This run uses the ASAP7 PDK with modified .lib files. The gates' delay, capacitance and power values were changed, so the results differ from those of the original ASAP7. The other PDK files (.lef, .gds, wire RC) are unchanged.

==> src/rtl/traffic_pkg.sv <==
// Shared types, lamp encodings and phase helpers for the junction phase scheduler.
package traffic_pkg;

    localparam logic [2:0] LT_RED = 3'b100;
    localparam logic [2:0] LT_YEL = 3'b010;
    localparam logic [2:0] LT_GRN = 3'b001;

    typedef enum logic [1:0] {MAIN = 2'd0, TURN = 2'd1, SIDE = 2'd2} phase_t;
    typedef enum logic [1:0] {GREEN = 2'd0, YELLOW = 2'd1, ALLRED = 2'd2} state_t;

    // Green lamp pattern packed as {M1, M2, MT, S}.
    function automatic logic [11:0] lamp_map(input phase_t p);
        logic [11:0] m;
        case (p)
            MAIN:    m = {LT_GRN, LT_GRN, LT_RED, LT_RED};
            TURN:    m = {LT_GRN, LT_RED, LT_GRN, LT_RED};
            SIDE:    m = {LT_RED, LT_RED, LT_RED, LT_GRN};
            default: m = {4{LT_RED}};
        endcase
        return m;
    endfunction

    function automatic logic [11:0] yellow_map(input logic [11:0] g);
        logic [11:0] m;
        m = {4{LT_RED}};
        for (int i = 0; i < 4; i++) begin
            if (g[i*3 +: 3] == LT_GRN) m[i*3 +: 3] = LT_YEL;
            else                       m[i*3 +: 3] = LT_RED;
        end
        return m;
    endfunction

    // MAIN has no demand bit, so it is only chosen when neither latched phase is waiting.
    function automatic phase_t next_phase(input phase_t cur, input logic turn_dem,
                                          input logic side_dem);
        phase_t n;
        case (cur)
            MAIN:    n = turn_dem ? TURN : (side_dem ? SIDE : MAIN);
            TURN:    n = side_dem ? SIDE : (turn_dem ? TURN : MAIN);
            SIDE:    n = turn_dem ? TURN : (side_dem ? SIDE : MAIN);
            default: n = MAIN;
        endcase
        return n;
    endfunction

endpackage

==> src/rtl/traffic_phase_scheduler_timer.sv <==
// Tick-gated state timer; restarts from zero on clear and saturates so MAIN can rest forever.
module phase_timer #(
    parameter int TW = 8
) (
    input  logic          clk,
    input  logic          rst,
    input  logic          clear,
    input  logic          tick,
    input  logic [TW-1:0] limit,
    output logic          expired
);

    logic [TW-1:0] count_r;

    // Count ticks since the last state entry.
    always_ff @(posedge clk) begin
        if (rst || clear) begin
            count_r <= '0;
        end else if (tick && (count_r != {TW{1'b1}})) begin
            count_r <= count_r + TW'(1);
        end else begin
            count_r <= count_r;
        end
    end

    assign expired = tick && (count_r >= (limit - TW'(1)));

endmodule

==> src/rtl/traffic_phase_scheduler.sv <==
// Demand-driven GREEN/YELLOW/ALLRED sequencer for the MAIN, TURN and SIDE phases with
// emergency preempt; all lamp and status outputs come straight from registers.
module traffic_phase_scheduler
    import traffic_pkg::*;
#(
    parameter int TW        = 8,
    parameter int MIN_GREEN = 10,
    parameter int SUB_GREEN = 6,
    parameter int YELLOW_T  = 3,
    parameter int ALLRED_T  = 1
) (
    input  logic       clk,
    input  logic       rst,
    input  logic       tick,
    input  logic       req_side,
    input  logic       req_turn,
    input  logic       req_ped,
    input  logic       emerg,
    output logic [2:0] light_M1,
    output logic [2:0] light_M2,
    output logic [2:0] light_MT,
    output logic [2:0] light_S,
    output logic       ped_walk,
    output logic [1:0] phase,
    output logic       emerg_active
);

    state_t        state_r, state_s;
    phase_t        phase_r, phase_s, next_r, next_s;
    logic          pend_side_r, pend_turn_r, pend_ped_r, preempt_r;
    logic          preempt_s, walk_s, serve_side_s, serve_turn_s, any_pend_s;
    logic          timer_clear_s, timer_expired_s;
    logic [TW-1:0] timer_limit_s;
    logic [11:0]   lamps_s;

    phase_timer #(.TW(TW)) u_timer (
        .clk     (clk),
        .rst     (rst),
        .clear   (timer_clear_s),
        .tick    (tick),
        .limit   (timer_limit_s),
        .expired (timer_expired_s)
    );

    // Select the duration that applies to the state currently being timed.
    always_comb begin
        timer_limit_s = TW'(ALLRED_T);
        case (state_r)
            GREEN: begin
                if (phase_r == MAIN) timer_limit_s = TW'(MIN_GREEN);
                else                 timer_limit_s = TW'(SUB_GREEN);
            end
            YELLOW:  timer_limit_s = TW'(YELLOW_T);
            ALLRED:  timer_limit_s = TW'(ALLRED_T);
            default: timer_limit_s = TW'(ALLRED_T);
        endcase
    end

    // Next state and phase; emergency acts on TURN/SIDE green without waiting for a tick.
    always_comb begin
        state_s    = state_r;
        phase_s    = phase_r;
        any_pend_s = pend_side_r | pend_turn_r | pend_ped_r;
        case (state_r)
            GREEN: begin
                if (phase_r == MAIN) begin
                    if (timer_expired_s && any_pend_s && !emerg) state_s = YELLOW;
                    else                                         state_s = GREEN;
                end else begin
                    if (emerg || timer_expired_s) state_s = YELLOW;
                    else                          state_s = GREEN;
                end
            end
            YELLOW: begin
                if (timer_expired_s) state_s = ALLRED;
                else                 state_s = YELLOW;
            end
            ALLRED: begin
                if (timer_expired_s) begin
                    state_s = GREEN;
                    phase_s = emerg ? MAIN : next_r;
                end else begin
                    state_s = ALLRED;
                end
            end
            default: state_s = ALLRED;
        endcase
        timer_clear_s = (state_s != state_r);
    end

    // Next-phase latch, request clearing, walk lamp, preempt tracking and lamp decode.
    always_comb begin
        next_s = next_r;
        if ((state_r == GREEN) && (state_s == YELLOW)) begin
            if (emerg) next_s = MAIN;
            else       next_s = next_phase(phase_r, pend_turn_r, pend_side_r | pend_ped_r);
        end else if (emerg && (state_r != GREEN)) begin
            next_s = MAIN;
        end else begin
            next_s = next_r;
        end

        serve_side_s = ((state_s == GREEN) && (phase_s == SIDE)) ||
                       ((state_r == GREEN) && (phase_r == SIDE));
        serve_turn_s = ((state_s == GREEN) && (phase_s == TURN)) ||
                       ((state_r == GREEN) && (phase_r == TURN));

        walk_s = 1'b0;
        if ((state_s == GREEN) && (phase_s == SIDE)) begin
            if (state_r == GREEN) walk_s = ped_walk;
            else                  walk_s = pend_ped_r;
        end else begin
            walk_s = 1'b0;
        end

        preempt_s = (emerg | preempt_r) & ~((state_s == GREEN) && (phase_s == MAIN));

        case (state_s)
            GREEN:   lamps_s = lamp_map(phase_s);
            YELLOW:  lamps_s = yellow_map(lamp_map(phase_s));
            ALLRED:  lamps_s = {4{LT_RED}};
            default: lamps_s = {4{LT_RED}};
        endcase
    end

    // State, request latches and registered outputs.
    always_ff @(posedge clk) begin
        if (rst) begin
            state_r      <= ALLRED;
            phase_r      <= MAIN;
            next_r       <= MAIN;
            pend_side_r  <= 1'b0;
            pend_turn_r  <= 1'b0;
            pend_ped_r   <= 1'b0;
            preempt_r    <= 1'b0;
            {light_M1, light_M2, light_MT, light_S} <= {4{LT_RED}};
            ped_walk     <= 1'b0;
            emerg_active <= 1'b0;
        end else begin
            state_r      <= state_s;
            phase_r      <= phase_s;
            next_r       <= next_s;
            pend_side_r  <= serve_side_s ? 1'b0 : (pend_side_r | req_side);
            pend_ped_r   <= serve_side_s ? 1'b0 : (pend_ped_r | req_ped);
            pend_turn_r  <= serve_turn_s ? 1'b0 : (pend_turn_r | req_turn);
            preempt_r    <= preempt_s;
            {light_M1, light_M2, light_MT, light_S} <= lamps_s;
            ped_walk     <= walk_s;
            emerg_active <= emerg | preempt_s;
        end
    end

    assign phase = phase_r;

endmodule
==> config.mk <==
export PLATFORM = asap7
export DESIGN_NAME = traffic_phase_scheduler
export DESIGN_NICKNAME = d
export VERILOG_FILES = /design/src/rtl/traffic_pkg.sv /design/src/rtl/traffic_phase_scheduler_timer.sv /design/src/rtl/traffic_phase_scheduler.sv
export SDC_FILE = /design/constraint.sdc
export NUM_CORES = 1
export LEC_CHECK = 0
export BUFFER_PORTS_ARGS = -buffer_cell BUFx2_ASAP7_75t_R
export CAP_MARGIN = 20
export CORE_MARGIN = 1
export CORE_UTILIZATION = 55
export CORNER = TC
export CTS_CLUSTER_DIAMETER = 25
export CTS_CLUSTER_SIZE = 30
export DETAILED_ROUTE_END_ITERATION = 6
export PLACE_DENSITY = 0.78
export SYNTH_ARGS = -nofsm -noshare
export SYNTH_HDL_FRONTEND = slang
export SYNTH_SLANG_ARGS = --single-unit
export TC_NLDM_LIB_FILES = /design/modified/asap7sc7p5t_AO_RVT_TT_nldm_211120.lib /design/modified/asap7sc7p5t_INVBUF_RVT_TT_nldm_220122.lib /design/modified/asap7sc7p5t_OA_RVT_TT_nldm_211120.lib /design/modified/asap7sc7p5t_SIMPLE_RVT_TT_nldm_211120.lib /design/modified/asap7sc7p5t_SEQ_RVT_TT_nldm_220123.lib
==> constraint.sdc <==
# times in ps, capacitances in fF
create_clock -name clk -period 920 [get_ports clk]
set_clock_uncertainty 5 [all_clocks]
set_input_delay 92 -clock clk [delete_from_list [all_inputs] [get_ports clk]]
set_output_delay 92 -clock clk [all_outputs]
set_load 2 [all_outputs]
==> asap7_excerpts/config.mk <==
# From asap7/config.mk (excerpt)
# The design's config.mk overrides what is set with ?=.
export DONT_USE_CELLS          = *x1p*_ASAP7* *xp*_ASAP7*
export DONT_USE_CELLS          += SDF* ICG*
export MIN_ROUTING_LAYER       ?= M2
export MIN_CLK_ROUTING_LAYER   ?= M4
export MAX_ROUTING_LAYER       ?= M7
==> asap7_excerpts/tech.lef <==
# From asap7/lef/asap7_tech_1x_201209.lef (excerpt)
LAYER M2
  TYPE ROUTING ;
  DIRECTION HORIZONTAL ;
  WIDTH 0.018 ;
  PITCH 0.045 0.036 ;
END M2
LAYER M3
  TYPE ROUTING ;
  DIRECTION VERTICAL ;
  PITCH 0.036 ;
  WIDTH 0.018 ;
END M3
LAYER M4
  TYPE ROUTING ;
  DIRECTION HORIZONTAL ;
  PITCH 0.048 ;
  WIDTH 0.024 ;
END M4
LAYER M5
  TYPE ROUTING ;
  DIRECTION VERTICAL ;
  PITCH 0.048 ;
  WIDTH 0.024 ;
END M5
LAYER M6
  TYPE ROUTING ;
  DIRECTION HORIZONTAL ;
  PITCH 0.064 ;
  WIDTH 0.032 ;
END M6
LAYER M7
  TYPE ROUTING ;
  DIRECTION VERTICAL ;
  PITCH 0.064 ;
  WIDTH 0.032 ;
  TYPE ROUTING ;
  DIRECTION VERTICAL ;
END M7
# From asap7/lef/asap7sc7p5t_28_R_1x_220121a.lef (excerpt)
SITE asap7sc7p5t
  CLASS CORE ;
  SIZE 0.054 BY 0.270 ;
END asap7sc7p5t
==> asap7_excerpts/setRC.tcl <==
# From asap7/setRC.tcl (excerpt)
# kohm/um and fF/um, for estimates until the routed wires are extracted.
set_layer_rc -layer M2 -resistance 4.62311E-02 -capacitance 1.84542E-01
set_layer_rc -layer M3 -resistance 3.63251E-02 -capacitance 1.53955E-01
set_layer_rc -layer M4 -resistance 2.03083E-02 -capacitance 1.89434E-01
set_layer_rc -layer M5 -resistance 1.93005E-02 -capacitance 1.71593E-01
set_layer_rc -layer M6 -resistance 1.18619E-02 -capacitance 1.76146E-01
set_layer_rc -layer M7 -resistance 1.25311E-02 -capacitance 1.47030E-01
set_wire_rc -signal -resistance 3.23151E-02 -capacitance 1.73323E-01
set_wire_rc -clock -resistance 5.13971E-02 -capacitance 1.44549E-01
==> asap7_excerpts/modified/cells.lib <==
/* Modified .lib (not the original ASAP7 values) */
/* Excerpt of the modified library that the flow read. Cells: for some kinds of gate, the type with
   the most total area after synthesis (run 1). It also covers part of the worst setup path after
   synthesis (run 1). Delay tables are given for some arcs of that path, cut to the rows and columns
   near its slews and loads. Of an arc's conditions, only those that set its delay on the path are
   kept. The other tables are samples, cut to their first index points. All files have the units and
   conditions of the first. Other cells, attributes and tables are omitted. */
/* /design/modified/asap7sc7p5t_AO_RVT_TT_nldm_211120.lib (modified) */
library (asap7sc7p5t_AO_RVT_TT_nldm_211120) {
  delay_model : table_lookup;
  capacitive_load_unit (1,ff);
  leakage_power_unit : "1pW";
  time_unit : "1ps";
  voltage_unit : "1V";
  nom_voltage : 0.7;
  lu_table_template (delay_template_7x7_x1) {
    variable_1 : input_net_transition;
    variable_2 : total_output_net_capacitance;
  }
  cell (AO21x2_ASAP7_75t_R) {
    area : 0.10206;
    pin (Y) {
      direction : output;
      function : "(A1 * A2) + (B)";
      max_capacitance : 92.16;
      timing () {
        related_pin : "A1";
        timing_sense : positive_unate;
        timing_type : combinational;
        cell_fall (delay_template_7x7_x1) {
          index_1 ("10, 20");
          index_2 ("1.44, 2.88, 5.76");
          values ( \
            "50.0988, 56.8778, 68.0913", \
            "56.5159, 63.2874, 74.5081" \
          );
        }
      }
    }
    pin (A1) {
      direction : input;
      capacitance : 0.634226;
    }
    pin (A2) {
      direction : input;
      capacitance : 0.651852;
    }
    pin (B) {
      direction : input;
      capacitance : 0.652588;
    }
  }
  cell (AO22x2_ASAP7_75t_R) {
    area : 0.1458;
    pin (Y) {
      direction : output;
      function : "(A1 * A2) + (B1 * B2)";
      max_capacitance : 92.16;
      timing () {
        related_pin : "B1";
        timing_sense : positive_unate;
        timing_type : combinational;
        when : "(!A1 * A2 * B2)";
        cell_fall (delay_template_7x7_x1) {
          index_1 ("40, 80");
          index_2 ("1.44, 2.88, 5.76");
          values ( \
            "72.6075, 79.4953, 90.6442", \
            "91.862, 99.022, 110.651" \
          );
        }
      }
    }
    pin (A1) {
      direction : input;
      capacitance : 0.581621;
    }
    pin (A2) {
      direction : input;
      capacitance : 0.636893;
    }
    pin (B1) {
      direction : input;
      capacitance : 0.622564;
    }
    pin (B2) {
      direction : input;
      capacitance : 0.666776;
    }
  }
  cell (AO32x2_ASAP7_75t_R) {
    area : 0.13122;
    pin (Y) {
      direction : output;
      function : "(A1 * A2 * A3) + (B1 * B2)";
      max_capacitance : 92.16;
      timing () {
        related_pin : "B1";
        timing_sense : positive_unate;
        timing_type : combinational;
        when : "(A1 * A2 * !A3 * B2)";
        cell_fall (delay_template_7x7_x1) {
          index_1 ("40, 80, 160");
          index_2 ("2.88, 5.76");
          values ( \
            "98.3748, 110.995", \
            "121.647, 134.403", \
            "154.757, 168.169" \
          );
        }
      }
    }
    pin (A1) {
      direction : input;
      capacitance : 0.579575;
    }
    pin (A2) {
      direction : input;
      capacitance : 0.474988;
    }
    pin (A3) {
      direction : input;
      capacitance : 0.528954;
    }
    pin (B1) {
      direction : input;
      capacitance : 0.506689;
    }
    pin (B2) {
      direction : input;
      capacitance : 0.457532;
    }
  }
  cell (AOI221x1_ASAP7_75t_R) {
    area : 0.20412;
    leakage_power () {
      value : 126.194;
    }
    pin (Y) {
      direction : output;
      function : "(!A1 * !B1 * !C) + (!A1 * !B2 * !C) + (!A2 * !B1 * !C) + (!A2 * !B2 * !C)";
      max_capacitance : 46.08;
    }
    pin (A1) {
      direction : input;
      capacitance : 1.0058;
    }
    pin (A2) {
      direction : input;
      capacitance : 0.952427;
    }
    pin (B1) {
      direction : input;
      capacitance : 1.00543;
    }
    pin (B2) {
      direction : input;
      capacitance : 0.95886;
    }
    pin (C) {
      direction : input;
      capacitance : 0.99095;
    }
  }
}
/* /design/modified/asap7sc7p5t_INVBUF_RVT_TT_nldm_220122.lib (modified) */
library (asap7sc7p5t_INVBUF_RVT_TT_nldm_211120) {
  lu_table_template (delay_template_7x7_x1) {
    variable_1 : input_net_transition;
    variable_2 : total_output_net_capacitance;
  }
  power_lut_template (power_template_7x7_x1) {
    variable_1 : input_transition_time;
    variable_2 : total_output_net_capacitance;
  }
  cell (BUFx4f_ASAP7_75t_R) {
    area : 0.11664;
    leakage_power () {
      value : 488.405;
    }
    pin (Y) {
      direction : output;
      function : "A";
      max_capacitance : 184.32;
      timing () {
        related_pin : "A";
        timing_sense : positive_unate;
        timing_type : combinational;
        cell_rise (delay_template_7x7_x1) {
          index_1 ("5, 10");
          index_2 ("2.88, 5.76, 11.52");
          values ( \
            "17.9324, 21.4949, 28.0803", \
            "19.7733, 23.3987, 29.9918" \
          );
        }
      }
    }
    pin (A) {
      direction : input;
      capacitance : 1.01423;
    }
  }
  cell (INVx1_ASAP7_75t_R) {
    area : 0.04374;
    leakage_power () {
      value : 48.6009;
    }
    pin (Y) {
      direction : output;
      function : "!A";
      max_capacitance : 46.08;
      timing () {
        related_pin : "A";
        timing_sense : negative_unate;
        timing_type : combinational;
        cell_rise (delay_template_7x7_x1) {
          index_1 ("5, 10, 20");
          index_2 ("0.72, 1.44, 2.88");
          values ( \
            "6.90715, 9.84125, 15.5755", \
            "8.69936, 11.6159, 17.3129", \
            "11.5932, 15.2686, 21.1646" \
          );
        }
      }
      internal_power () {
        related_pin : "A";
        rise_power (power_template_7x7_x1) {
          index_1 ("5, 10");
          index_2 ("0.72, 1.44");
          values ( \
            "0.0717298, 0.0736066", \
            "0.0685798, 0.0703504" \
          );
        }
      }
    }
    pin (A) {
      direction : input;
      capacitance : 0.551736;
    }
  }
}
/* /design/modified/asap7sc7p5t_OA_RVT_TT_nldm_211120.lib (modified) */
library (asap7sc7p5t_OA_RVT_TT_nldm_211120) {
  lu_table_template (delay_template_7x7_x1) {
    variable_1 : input_net_transition;
    variable_2 : total_output_net_capacitance;
  }
  cell (OA211x2_ASAP7_75t_R) {
    area : 0.11664;
    pin (Y) {
      direction : output;
      function : "(A1 * B * C) + (A2 * B * C)";
      max_capacitance : 92.16;
      timing () {
        related_pin : "C";
        timing_sense : positive_unate;
        timing_type : combinational;
        when : "(A1 * A2 * B)";
        cell_fall (delay_template_7x7_x1) {
          index_1 ("40, 80");
          index_2 ("1.44, 2.88");
          values ( \
            "77.1497, 83.4553", \
            "99.3415, 105.75" \
          );
        }
      }
    }
    pin (A1) {
      direction : input;
      capacitance : 0.624758;
    }
    pin (A2) {
      direction : input;
      capacitance : 0.661642;
    }
    pin (B) {
      direction : input;
      capacitance : 0.504079;
    }
    pin (C) {
      direction : input;
      capacitance : 0.517701;
    }
  }
  cell (OA21x2_ASAP7_75t_R) {
    area : 0.10206;
    leakage_power () {
      value : 160.04;
    }
    pin (Y) {
      direction : output;
      function : "(A1 * B) + (A2 * B)";
      max_capacitance : 92.16;
      timing () {
        related_pin : "A1";
        timing_sense : positive_unate;
        timing_type : combinational;
        cell_fall (delay_template_7x7_x1) {
          index_1 ("20, 40");
          index_2 ("1.44, 2.88");
          values ( \
            "42.8426, 48.2253", \
            "49.9701, 55.3902" \
          );
        }
      }
    }
    pin (A1) {
      direction : input;
      capacitance : 0.709996;
    }
    pin (A2) {
      direction : input;
      capacitance : 0.74866;
    }
    pin (B) {
      direction : input;
      capacitance : 0.732997;
    }
  }
}
/* /design/modified/asap7sc7p5t_SIMPLE_RVT_TT_nldm_211120.lib (modified) */
library (asap7sc7p5t_SIMPLE_RVT_TT_nldm_211120) {
  lu_table_template (delay_template_7x7_x1) {
    variable_1 : input_net_transition;
    variable_2 : total_output_net_capacitance;
  }
  power_lut_template (power_template_7x7_x1) {
    variable_1 : input_transition_time;
    variable_2 : total_output_net_capacitance;
  }
  cell (AND3x1_ASAP7_75t_R) {
    area : 0.08748;
    leakage_power () {
      value : 122.927;
    }
    pin (Y) {
      direction : output;
      function : "(A * B * C)";
      max_capacitance : 46.08;
      timing () {
        related_pin : "A";
        timing_sense : positive_unate;
        timing_type : combinational;
        cell_rise (delay_template_7x7_x1) {
          index_1 ("5, 10");
          index_2 ("0.72, 1.44, 2.88");
          values ( \
            "29.5693, 34.6756, 43.4082", \
            "31.3187, 36.4887, 45.1211" \
          );
        }
      }
      internal_power () {
        related_pin : "C";
        rise_power (power_template_7x7_x1) {
          index_1 ("5, 10, 20");
          index_2 ("0.72, 1.44");
          values ( \
            "0.0865348, 0.0903096", \
            "0.0836892, 0.087291", \
            "0.079494, 0.0827619" \
          );
        }
      }
    }
    pin (A) {
      direction : input;
      capacitance : 0.619243;
    }
    pin (B) {
      direction : input;
      capacitance : 0.580666;
    }
    pin (C) {
      direction : input;
      capacitance : 0.579904;
    }
  }
  cell (NAND2x1_ASAP7_75t_R) {
    area : 0.08748;
    leakage_power () {
      value : 88.4984;
    }
    pin (Y) {
      direction : output;
      function : "(!A) + (!B)";
      max_capacitance : 46.08;
      timing () {
        related_pin : "A";
        timing_sense : negative_unate;
        timing_type : combinational;
        cell_rise (delay_template_7x7_x1) {
          index_1 ("5, 10");
          index_2 ("0.72, 1.44");
          values ( \
            "16.9147, 21.7463", \
            "19.7108, 24.701" \
          );
        }
      }
    }
    pin (A) {
      direction : input;
      capacitance : 1.02979;
    }
    pin (B) {
      direction : input;
      capacitance : 1.02994;
    }
  }
  cell (NOR2x1_ASAP7_75t_R) {
    area : 0.08748;
    leakage_power () {
      value : 124.735;
    }
    pin (Y) {
      direction : output;
      function : "(!A * !B)";
      max_capacitance : 46.08;
      timing () {
        related_pin : "A";
        timing_sense : negative_unate;
        timing_type : combinational;
        cell_rise (delay_template_7x7_x1) {
          index_1 ("5, 10");
          index_2 ("0.72, 1.44");
          values ( \
            "14.7189, 19.1684", \
            "17.1035, 21.5881" \
          );
        }
      }
    }
    pin (A) {
      direction : input;
      capacitance : 1.17159;
    }
    pin (B) {
      direction : input;
      capacitance : 1.1901;
    }
  }
  cell (OR3x1_ASAP7_75t_R) {
    area : 0.08748;
    leakage_power () {
      value : 171.889;
    }
    pin (Y) {
      direction : output;
      function : "(A) + (B) + (C)";
      max_capacitance : 46.08;
      timing () {
        related_pin : "A";
        timing_sense : positive_unate;
        timing_type : combinational;
        cell_rise (delay_template_7x7_x1) {
          index_1 ("5, 10");
          index_2 ("0.72, 1.44");
          values ( \
            "15.6995, 19.3107", \
            "17.6769, 21.2812" \
          );
        }
      }
    }
    pin (A) {
      direction : input;
      capacitance : 0.68615;
    }
    pin (B) {
      direction : input;
      capacitance : 0.641552;
    }
    pin (C) {
      direction : input;
      capacitance : 0.641884;
    }
  }
  cell (XNOR2x2_ASAP7_75t_R) {
    area : 0.16038;
    leakage_power () {
      value : 215.249;
    }
    pin (Y) {
      direction : output;
      function : "(A * B) + (!A * !B)";
      max_capacitance : 92.16;
      timing () {
        related_pin : "A";
        timing_sense : positive_unate;
        timing_type : combinational;
        when : "B";
        cell_rise (delay_template_7x7_x1) {
          index_1 ("5, 10");
          index_2 ("1.44, 2.88, 5.76");
          values ( \
            "33.0693, 38.6502, 48.2344", \
            "34.8129, 40.393, 49.9792" \
          );
        }
      }
    }
    pin (A) {
      direction : input;
      capacitance : 1.18664;
    }
    pin (B) {
      direction : input;
      capacitance : 1.14722;
    }
  }
}
/* /design/modified/asap7sc7p5t_SEQ_RVT_TT_nldm_220123.lib (modified) */
library (asap7sc7p5t_SEQ_RVT_TT_nldm_220123) {
  lu_table_template (delay_template_7x7) {
    variable_1 : input_net_transition;
    variable_2 : total_output_net_capacitance;
  }
  power_lut_template (passive_power_template_7x1) {
    variable_1 : input_transition_time;
  }
  cell (DFFHQNx1_ASAP7_75t_R) {
    area : 0.2916;
    leakage_power () {
      value : 238.926;
    }
    pin (QN) {
      direction : output;
      function : "IQN";
      max_capacitance : 46.08;
      timing () {
        related_pin : "CLK";
        timing_sense : non_unate;
        timing_type : rising_edge;
        cell_fall (delay_template_7x7) {
          index_1 ("5, 10");
          index_2 ("2.88, 5.76");
          values ( \
            "66.6077, 80.6495", \
            "68.5719, 82.6141" \
          );
        }
      }
    }
    pin (CLK) {
      direction : input;
      capacitance : 0.394031;
      internal_power () {
        when : "(!D * !QN)";
        fall_power (passive_power_template_7x1) {
          index_1 ("5, 10, 20");
          values ( \
            "0.499238, 0.496252, 0.49112" \
          );
        }
      }
    }
    pin (D) {
      direction : input;
      capacitance : 0.463822;
    }
    ff (IQN,IQNN) {
      clocked_on : "CLK";
      next_state : "!D";
    }
  }
}
The following results are with the modified .lib, not the original.
; Yosys cells after proc, flatten, opt, wreduce, memory -nomap -nowiden
; Cells that the tools add are included.
[totals]
reg_bits = 32
inputBits = 7
output_inout_bits = 16
word_cells = 93
[op_classes]
add_sub_neg = 2
order_cmp = 1
n_eq_ne = 13
muxes = 26
bitwise = 11
n_reduce_logical = 26
[ops]
columns = cell, n
row1 = $pmux 12 s3, 1
row2 = $mux 2, 12
row3 = $pmux 12 s2, 1
row4 = $pmux 8 s2, 1
row5 = $eq 3x1->1 const B, 4
row6 = $mux 12, 1
row7 = $mux 3, 4
row8 = $logic_and 1x1->1, 11
row9 = $add 8x1->8 const B, 1
row10 = $eq 2x1->1 const B, 4
row11 = $ge 8x8->1, 1
row12 = $logic_not 2->1, 4
row13 = $ne 8x8->1 const B, 1
row14 = $or 1x1->1, 8
row15 = $reduce_or 2->1, 4
row16 = $sub 8x1->8 const B, 1
row17 = $eq 2x2->1 const B, 3
row18 = $pmux 2 s3, 1
row19 = $logic_or 1x1->1, 4
row20 = $mux 4, 1
row21 = $pmux 2 s2, 1
row22 = $reduce_bool 2->1, 2
row23 = $mux 1, 3
row24 = $ne 2x2->1, 1
row25 = other kinds (3), 4

; Depth between registers and ports, before layout
; Gate-level depths: netlist (run 1).
[logic_depth]
word_depth = 16
depth_mapped = 7
mapped_depth_nobuf = 5

; Hierarchy
; A second synthesis (run 1) with hierarchy kept.
[hier_totals]
cells_unflattened = 214
area_unflattened_um2 = 27.731
[by_module_without_submodules]
columns = module, instances, cells_each, area_each_um2, seq_area_each_um2
row1 = traffic_phase_scheduler, 1, 130, 17.044, 6.998
row2 = phase_timer, 1, 84, 10.687, 2.333

; Worst setup path before layout (run 1)
; Ideal clock, no wire load.
[synth_timing]
path_type = register to register
from = register phase_r[0] (netlist: phase[0])
to = register u_timer.count_r[3]
setup_ps = 9.8
arrival_ps = 448.2
required_ps = 905.2
path_slack_ps = 457.0
path_stages_with_launch = 6
n_path_buf = 0
synth_period_minus_slack_ps = 463.0
cell_sequence = DFFHQNx1 -> AO22x2 -> OA21x2 -> AO21x2 -> AO32x2 -> OA211x2
[synth_via]
elab_chain_len = 13
elab_cells_between_ends = 17
classes_between = add/sub: 1 / order compare: 1 / eq/ne: 1 / mux: 8 / reduce/logical: 6
[synth_rtl]
columns = item, line_no
row1 = from (decl), traffic_phase_scheduler.sv:29  ; phase_t phase_r, phase_s, next_r, next_s;
row2 = from (signal assigned), traffic_phase_scheduler.sv:141  ; phase_r <= phase_s;
row3 = $logic_not 2->1 *, "traffic_phase_scheduler.sv:50, traffic_phase_scheduler.sv:66"
row4 = $mux 4, traffic_phase_scheduler.sv:50  ; if (phase_r == MAIN) timer_limit_s = TW'(MIN_GREEN);
row5 = $pmux 8 s2, traffic_phase_scheduler.sv:48  ; case (state_r)
row6 = $sub 8x1->8, traffic_phase_scheduler_timer.sv:26  ; assign expired = tick && (count_r >= (limit - TW'(1)));
row7 = $ge 8x8->1, traffic_phase_scheduler_timer.sv:26
row8 = $logic_and 1x1->1, traffic_phase_scheduler_timer.sv:26
row9 = $logic_and 1x1->1 (2 in a row), traffic_phase_scheduler.sv:67  ; if (timer_expired_s && any_pend_s && !emerg) state_s = YELLOW;
row10 = $mux 1, traffic_phase_scheduler.sv:67
row11 = $mux 2, traffic_phase_scheduler.sv:66  ; if (phase_r == MAIN) begin
row12 = $pmux 2 s3 *, traffic_phase_scheduler.sv:64  ; case (state_r)
row13 = $ne 2x2->1 *, traffic_phase_scheduler.sv:88  ; timer_clear_s = (state_s != state_r);
row14 = $logic_or 1x1->1 *, traffic_phase_scheduler_timer.sv:17  ; if (rst || clear) begin
row15 = to (signal assigned), traffic_phase_scheduler_timer.sv:20  ; count_r <= count_r + TW'(1);
row16 = to (signal assigned), traffic_phase_scheduler_timer.sv:22  ; count_r <= count_r;
row17 = to (decl), traffic_phase_scheduler_timer.sv:13  ; logic [TW-1:0] count_r;
; Every way passes the cells marked *; elsewhere a longest branch is shown, timed or not.
; A chain may end at the register's enable or synchronous reset.

; Worst setup path in the final report (run 1)
[layout_timing]
from = register u_timer.count_r[3]
to = register light_MT[1]
[layout_via]
elab_chain_len = 10
elab_cells_between_ends = 23
classes_between = order compare: 1 / eq/ne: 4 / mux: 12 / reduce/logical: 6
[layout_rtl]
columns = item, line_no
row1 = $ge 8x8->1 *, traffic_phase_scheduler_timer.sv:26
row2 = $logic_and 1x1->1 *, traffic_phase_scheduler_timer.sv:26
row3 = $mux 2, traffic_phase_scheduler.sv:79  ; if (timer_expired_s) begin
row4 = $mux 2, traffic_phase_scheduler.sv:64
row5 = "$eq 2x2->1, or another cell as far along", traffic_pkg.sv:14  ; case (p)
row6 = $pmux 12 s3, traffic_pkg.sv:14
row7 = $mux 12, traffic_phase_scheduler.sv:118  ; case (state_s)
row8 = $eq 3x1->1, traffic_pkg.sv:27  ; if (g[i*3 +: 3] == LT_GRN) m[i*3 +: 3] = LT_YEL;
row9 = $mux 3, traffic_pkg.sv:27
row10 = $pmux 12 s2 *, traffic_phase_scheduler.sv:118
row11 = to (signal assigned), traffic_phase_scheduler.sv:136  ; {light_M1, light_M2, light_MT, light_S} <= {4{LT_RED}};
row12 = to (signal assigned), traffic_phase_scheduler.sv:147  ; {light_M1, light_M2, light_MT, light_S} <= lamps_s;
row13 = to (decl), traffic_phase_scheduler.sv:21  ; output logic [2:0] light_MT,
; Every way passes the cells marked *; elsewhere a longest branch is shown, timed or not. The select of a mux whose other input is x is not followed.

; The excerpt's cells in the synthesized netlist (run 1)
[synth_cells_by_type]
columns = cell_type, n, total_area_um2
row1 = DFFHQNx1, 32, 9.331
row2 = AND3x1, 14, 1.225
row3 = INVx1, 28, 1.225
row4 = OA21x2, 12, 1.225
row5 = NAND2x1, 11, 0.962
row6 = OA211x2, 8, 0.933
row7 = AOI221x1, 3, 0.612
row8 = NOR2x1, 6, 0.525
row9 = OR3x1, 6, 0.525
row10 = BUFx4f, 4, 0.467
row11 = XNOR2x2, 2, 0.321
row12 = AO22x2, 1, 0.146
row13 = AO32x2, 1, 0.131
row14 = AO21x2, 1, 0.102
row15 = types not in the excerpt (21), 57, 6.299
row16 = all cells, 186, 24.028

; Worst setup path after synthesis (run 1), arc by arc
; Ideal clock, no wire load.
[synth_launch]
path_type = register to register
launch_clock_arrival_ps = 0.0
[synth_arcs]
columns = cell_type, arc, edge_in_out, in_slew_ps, output_load_fF, cell_delay_ps
row1 = DFFHQNx1, CLK->QN, rise->fall, 0.0, 4.01, 70.2
row2 = AO22x2, B1->Y, fall->fall, 47.6, 2.11, 79.5
row3 = OA21x2, A1->Y, fall->fall, 28.3, 1.25, 45.1
row4 = AO21x2, A1->Y, fall->fall, 17.0, 4.83, 69.0
row5 = AO32x2, B1->Y, fall->fall, 43.9, 4.40, 107.3
row6 = OA211x2, C->Y, fall->fall, 47.9, 0.46, 77.2
[synth_path_end]
arrival_ps = 448.2
required_ps = 905.2
path_slack_ps = 457.0

The following results are with the modified .lib, not the original.
==> impl_metrics.yaml, run 1 <==
global_routing:
  grt_pass1_vias: 1627
  grt_pass1_wl_um: 689
  grt_usage_pct: 6.99
  grt_max_degree: 13
  overflow: 0
flow_run:
  maxCapViolations: 0
synthesis:
  ys_seq_elements: 32
  async_reset_ff_share_pct: 0
  yosysWarnings: 1
  synth_ff_type: "DFFHQNx1"
  syn_inst: 186
  ys_types: 35
  ys_seq_area_share_pct: 38.8
  postSynthAreaPerCell_sq_um: 0.129
  syn_nets: 193
  synth_area_sq_um: 24.0
final_layout:
  final_cell_mix: "32 x DFFHQNx1, 28 x INVx1, 28 x BUFx2"
  drive_gt1_share_pct: 35.0
  fin_area_sq_um: 26.4
  nNetsFinal: 210
  final_common_cell: "DFFHQNx1"
  area_delta_synth_final_pct: 9.83
  antennaDiodeCount: 0
setup_path:
  r2r_start: "u_timer.count_r[3]"
  critical_path_class: "reg2reg"
  critPathMostFrequentCell: "AO21x1"
  max_stage_delay_ps: 121
  cp-start-kind: "register"
  critPathRequiredTime_ps: 961
  endpoint_kind: "register"
  crit_start: "u_timer.count_r[3]"
  cp_cell_sequence: "AO31x2 > AO21x1 > AO21x2 > AO21x1 > OA211x2"
  cp_max_fo: 12
  critPathArrivalTime_ps: 602
  slowest_stage: "AO21x1"
drt:
  antenna_left: 0
  drc_errors: 0
  vias_per_cell: 6.82
  num_vias: 1712
  m2Wirelength_um: 155
  wl_m3_um: 200
  m4_length_um: 43
  dr.pass1.iters: 2
  drt_iter0_drc: 45
  wirelength_um: 411
  routedWlPerCell_um: 1.64
timing:
  worstMarginPinSlew_ps: 178
  maxSlewHeadroom_pct: 44.4
  period_share_pct: 61.0
  drv_slew: 0
  holdWs_ps: 73.1
  final-setup-viol-count: 0
  tns_ps: 0
  clock.fmax_ghz: 1.78
  rsz0062_at_grt: "false"
  final.min_clock_period_ps: 561
  finalHoldViolations: 0
clock_tree:
  clk_pin_slew_ps: 29
  numCtsBuffers: 5
  postCtsSetupRepairBufs: 0
  clk_path_buf_depth: 2
  cts_tree: "done"
  cts_root_buf: "BUFx2"
  cts.sinks: 32
  cts_resized: 0
  cts_max_level: 2
  ctsHoldBuffers: 0
  clkLatencyLatePin_ps: 54
die:
  die_area_sq_um: 74.1
  pin_count: 23
  num_rows: 24
  die_h_um: 8.61
  core_area_sq_um: 42.3
  die_w_um: 8.61
  start_util_pct: 56.8
power_and_ir_drop:
  total_power_uw: 68.2
  peakVddDrop_mv: 0.461
  p_per_area_mw_per_mm2: 2590
  leakage_uw: 0.0264
placement:
  gp_congestion: 0.503
  hpwl_um: 311
  port_buffers: 22
  placed_area_sq_um: 25.8
min_path:
  worst_hold_path_type: "in2reg"
  min-delay-start: "rst"
outcome:
  outcome: "completed"
sequential cells by signal, indices dropped and copies added, names as in the netlist, 2 cells and up:
register	count
u_timer.count_r	8
light_M1	3
light_M2	3
light_MT	3
light_S	3
next_r	2
phase	2
state_r	2
cells in the mapped netlist (2+ instances only):
cell type,count,share of area (%)
AND2x2,11,4.0
AND3x1,14,5.1
AND4x1,3,1.3
AND5x1,2,0.97
AO21x1,5,1.8
AOI21x1,5,2.4
AOI221x1,3,2.5
BUFx2,4,1.2
BUFx3,2,0.73
BUFx4f,4,1.9
BUFx6f,2,1.2
DFFHQNx1,32,39
INVx1,28,5.1
NAND2x1,11,4.0
NOR2x1,6,2.2
OA211x2,8,3.9
OA21x2,12,5.1
OAI21x1,7,3.4
OR3x1,6,2.2
OR4x1,2,0.85
OR5x1,4,1.9
XNOR2x2,2,1.3
worst paths after layout:
check        cells past startpoint  slack [ps]     endpoint
min                              2          73    next_r[1]
max                              5         359  light_MT[1]
min reg2reg                      2          85    next_r[1]
max reg2reg                      5         359  light_MT[1]
layout make-up:
type / count / area (sq um)
inverter: 29 / 1.28
clock buffer: 7 / 0.583
multi-input combinational: 113 / 12.2
sequential: 32 / 9.33
fill: 224 / 16.0
timing repair buffer: 22 / 1.60
tap: 48 / 1.40
power by group:
group	switching (uW)	total [uW]	internal [uW]
Combinational	7.85	12.0	4.10
Clock	11.5	17.4	5.91
Sequential	1.62	38.9	37.2
Total	21.0	68.2	47.2
cell families after synthesis:
kind of cell	Yosys count	share of synthesized area [%]
XOR/XNOR	3	2.00
flip-flops	32	38.8
AO/OA/AOI/OAI	49	25.2
AND/OR/NAND/NOR	61	23.5
buffers and inverters	41	10.4
layer usage:
layer,GRT usage (%),up-vias,share of wire (%)
M4,2.74,17,10
M1,-,673,-
M6,0,0,0
M3,13.8,100,49
M2,15.1,922,38
M7,0,-,0
M5,2.36,0,3.2
critical path, delay by kind of cell, from the launching register on:
kind | cells | cell delay (ps)
AO/OA/AOI/OAI | 5 | 449
flip-flops | 1 | 97
stage by stage:
| step | setup WS (ps) | cells | util (%) |
|---|---|---|---|
| detailed placement | 371 | 244 | 61.0 |
| floorplan | 457 | 186 | - |
| finish | 359 | 251 | 62.3 |
| global placement | 383 | 244 | 61.0 |
| global route | 342 | 251 | 62.3 |
| CTS | 363 | 251 | 62.3 |
(Power assumes the default switching activity.)
==> run 2: changes to the inputs <==
==> constraint.sdc (replaced) <==
# times in ps, capacitances in fF
create_clock -name clk -period 530 [get_ports clk]
set_clock_uncertainty 5 [all_clocks]
set_input_delay 53 -clock clk [delete_from_list [all_inputs] [get_ports clk]]
set_output_delay 53 -clock clk [all_outputs]
set_load 2 [all_outputs]
The following results are with the modified .lib, not the original.
==> run 2 against run 1 <==
  * Maximum frequency grew 9.9%
  * Non-clock buffer count increased by 8
  * Core utilization increased by 1.8 points
  * Routed wire length is 0.49% higher
  * Largest power group unchanged
==> impl_metrics.yaml, run 2 (synthesis results as in run 1) <==
outcome:
  outcome: "completed"
clock_tree:
  clkLatencyLatePin_ps: 54
  postCtsSetupRepairBufs: 0
  numCtsBuffers: 5
  clk_path_buf_depth: 2
  clk_pin_slew_ps: 28
  cts_max_level: 2
  cts.sinks: 32
  cts_root_buf: "BUFx2"
  ctsHoldBuffers: 0
  cts_resized: 0
  cts_tree: "done"
setup_path:
  cp-start-kind: "register"
  critical_path_class: "reg2reg"
  critPathRequiredTime_ps: 574
  cp_max_fo: 9
  critPathArrivalTime_ps: 554
  ff2ff_path_depth: 5
  endpoint_kind: "register"
final_layout:
  drive_gt1_share_pct: 37.7
  fin_util_pct: 64.2
  nNetsFinal: 218
  antennaDiodeCount: 0
  area_delta_synth_final_pct: 13.0
  fin_area_sq_um: 27.2
  final_cell_mix: "32 x DFFHQNx1, 28 x INVx1, 28 x BUFx2"
  regMostFlops: "u_timer.count_r"
  final_common_cell: "DFFHQNx1"
  largest_reg_flops: 8
  final_cells: 260
min_path:
  min_path_cells: 2
  worst_hold_path_type: "in2reg"
die:
  pin_count: 23
  start_util_pct: 56.8
  core_area_sq_um: 42.3
  die_area_sq_um: 74.1
  num_rows: 24
  die_h_um: 8.61
  die_w_um: 8.61
drt:
  m2Wirelength_um: 145
  num_vias: 1711
  vias_per_cell: 6.58
  routedWlPerCell_um: 1.59
  wirelength_um: 413
  m4_length_um: 48
  wl_m3_um: 209
  drt_iter0_drc: 76
  drc_errors: 0
  dr.pass1.iters: 4
  antenna_left: 0
global_routing:
  grt_usage_pct: 7.18
  grt_pass1_vias: 1569
  overflow: 0
  grt_max_degree: 12
  grt_pass1_wl_um: 698
timing:
  holdWs_ps: 32.8
  maxSlewHeadroom_pct: 59.2
  period_share_pct: 96.3
  finalHoldViolations: 0
  final-setup-viol-count: 0
  final.min_clock_period_ps: 510
  rsz0062_at_grt: "false"
  worstMarginPinSlew_ps: 130
  drv_slew: 0
  tns_ps: 0
  clock.fmax_ghz: 1.96
placement:
  hpwl_um: 323
  gp_congestion: 0.504
  port_buffers: 22
  post-place-cells: 252
  placed_area_sq_um: 26.5
flow_run:
  maxCapViolations: 0
power_and_ir_drop:
  p_per_area_mw_per_mm2: 4430
  leakage_uw: 0.0289
  peakVddDrop_mv: 0.952
[run 2: cell count changes in the layout (fill, tap and decap cells not counted), sizes merged]
cell	previous run	this run
INV	29	30
BUF	29	37
[run 2: final cells by class]
| class | instances | area [sq um] |
|---|---|---|
| multi-input cells | 113 | 12.2 |
| clock inverters | 1 | 0.0729 |
| repair buffers | 30 | 2.30 |
| inverters | 29 | 1.28 |
| fillers | 235 | 15.2 |
| clock buffers | 7 | 0.583 |
| well taps | 48 | 1.40 |
| flip-flops and latches | 32 | 9.33 |
[run 2: final timing paths]
path              from          to  slack [ps]
min                rst   next_r[1]          33
max           phase[0]  light_S[1]          20
max reg2reg   phase[0]  light_S[1]          20
min reg2reg  next_r[1]   next_r[1]          84
[run 2: per-layer routing]
metal | share of wire, % | GRT usage [%]
M2 | 35 | 15.0
M3 | 51 | 14.6
M4 | 12 | 2.91
M5 | 2.2 | 2.24
M6 | 0 | 0
M7 | 0 | 0
[run 2: worst max-delay path, cell delays in order, from the launching register on]
cell and delay [ps]:
DFFHQNx1 84, AO22x2 84, OA21x2 46, AO21x2 74
AO21x1 105, OA211x2 105
[run 2: through the flow]
step | worst slack, ps | total power, uW
3_3_place_gp | 39.1 | 90.9
2_1_floorplan | 67.0 | 88.0
3_5_place_dp | 29.9 | 91.3
4_1_cts | 23.9 | 121
5_1_grt | 13.9 | 125
6_report | 19.7 | 120
[run 2: power by group]
part | internal [uW] | total [uW] | switching (uW)
combinational | 7.53 | 22.3 | 14.7
sequential | 64.6 | 66.6 | 1.92
clock | 10.7 | 31.6 | 21.0
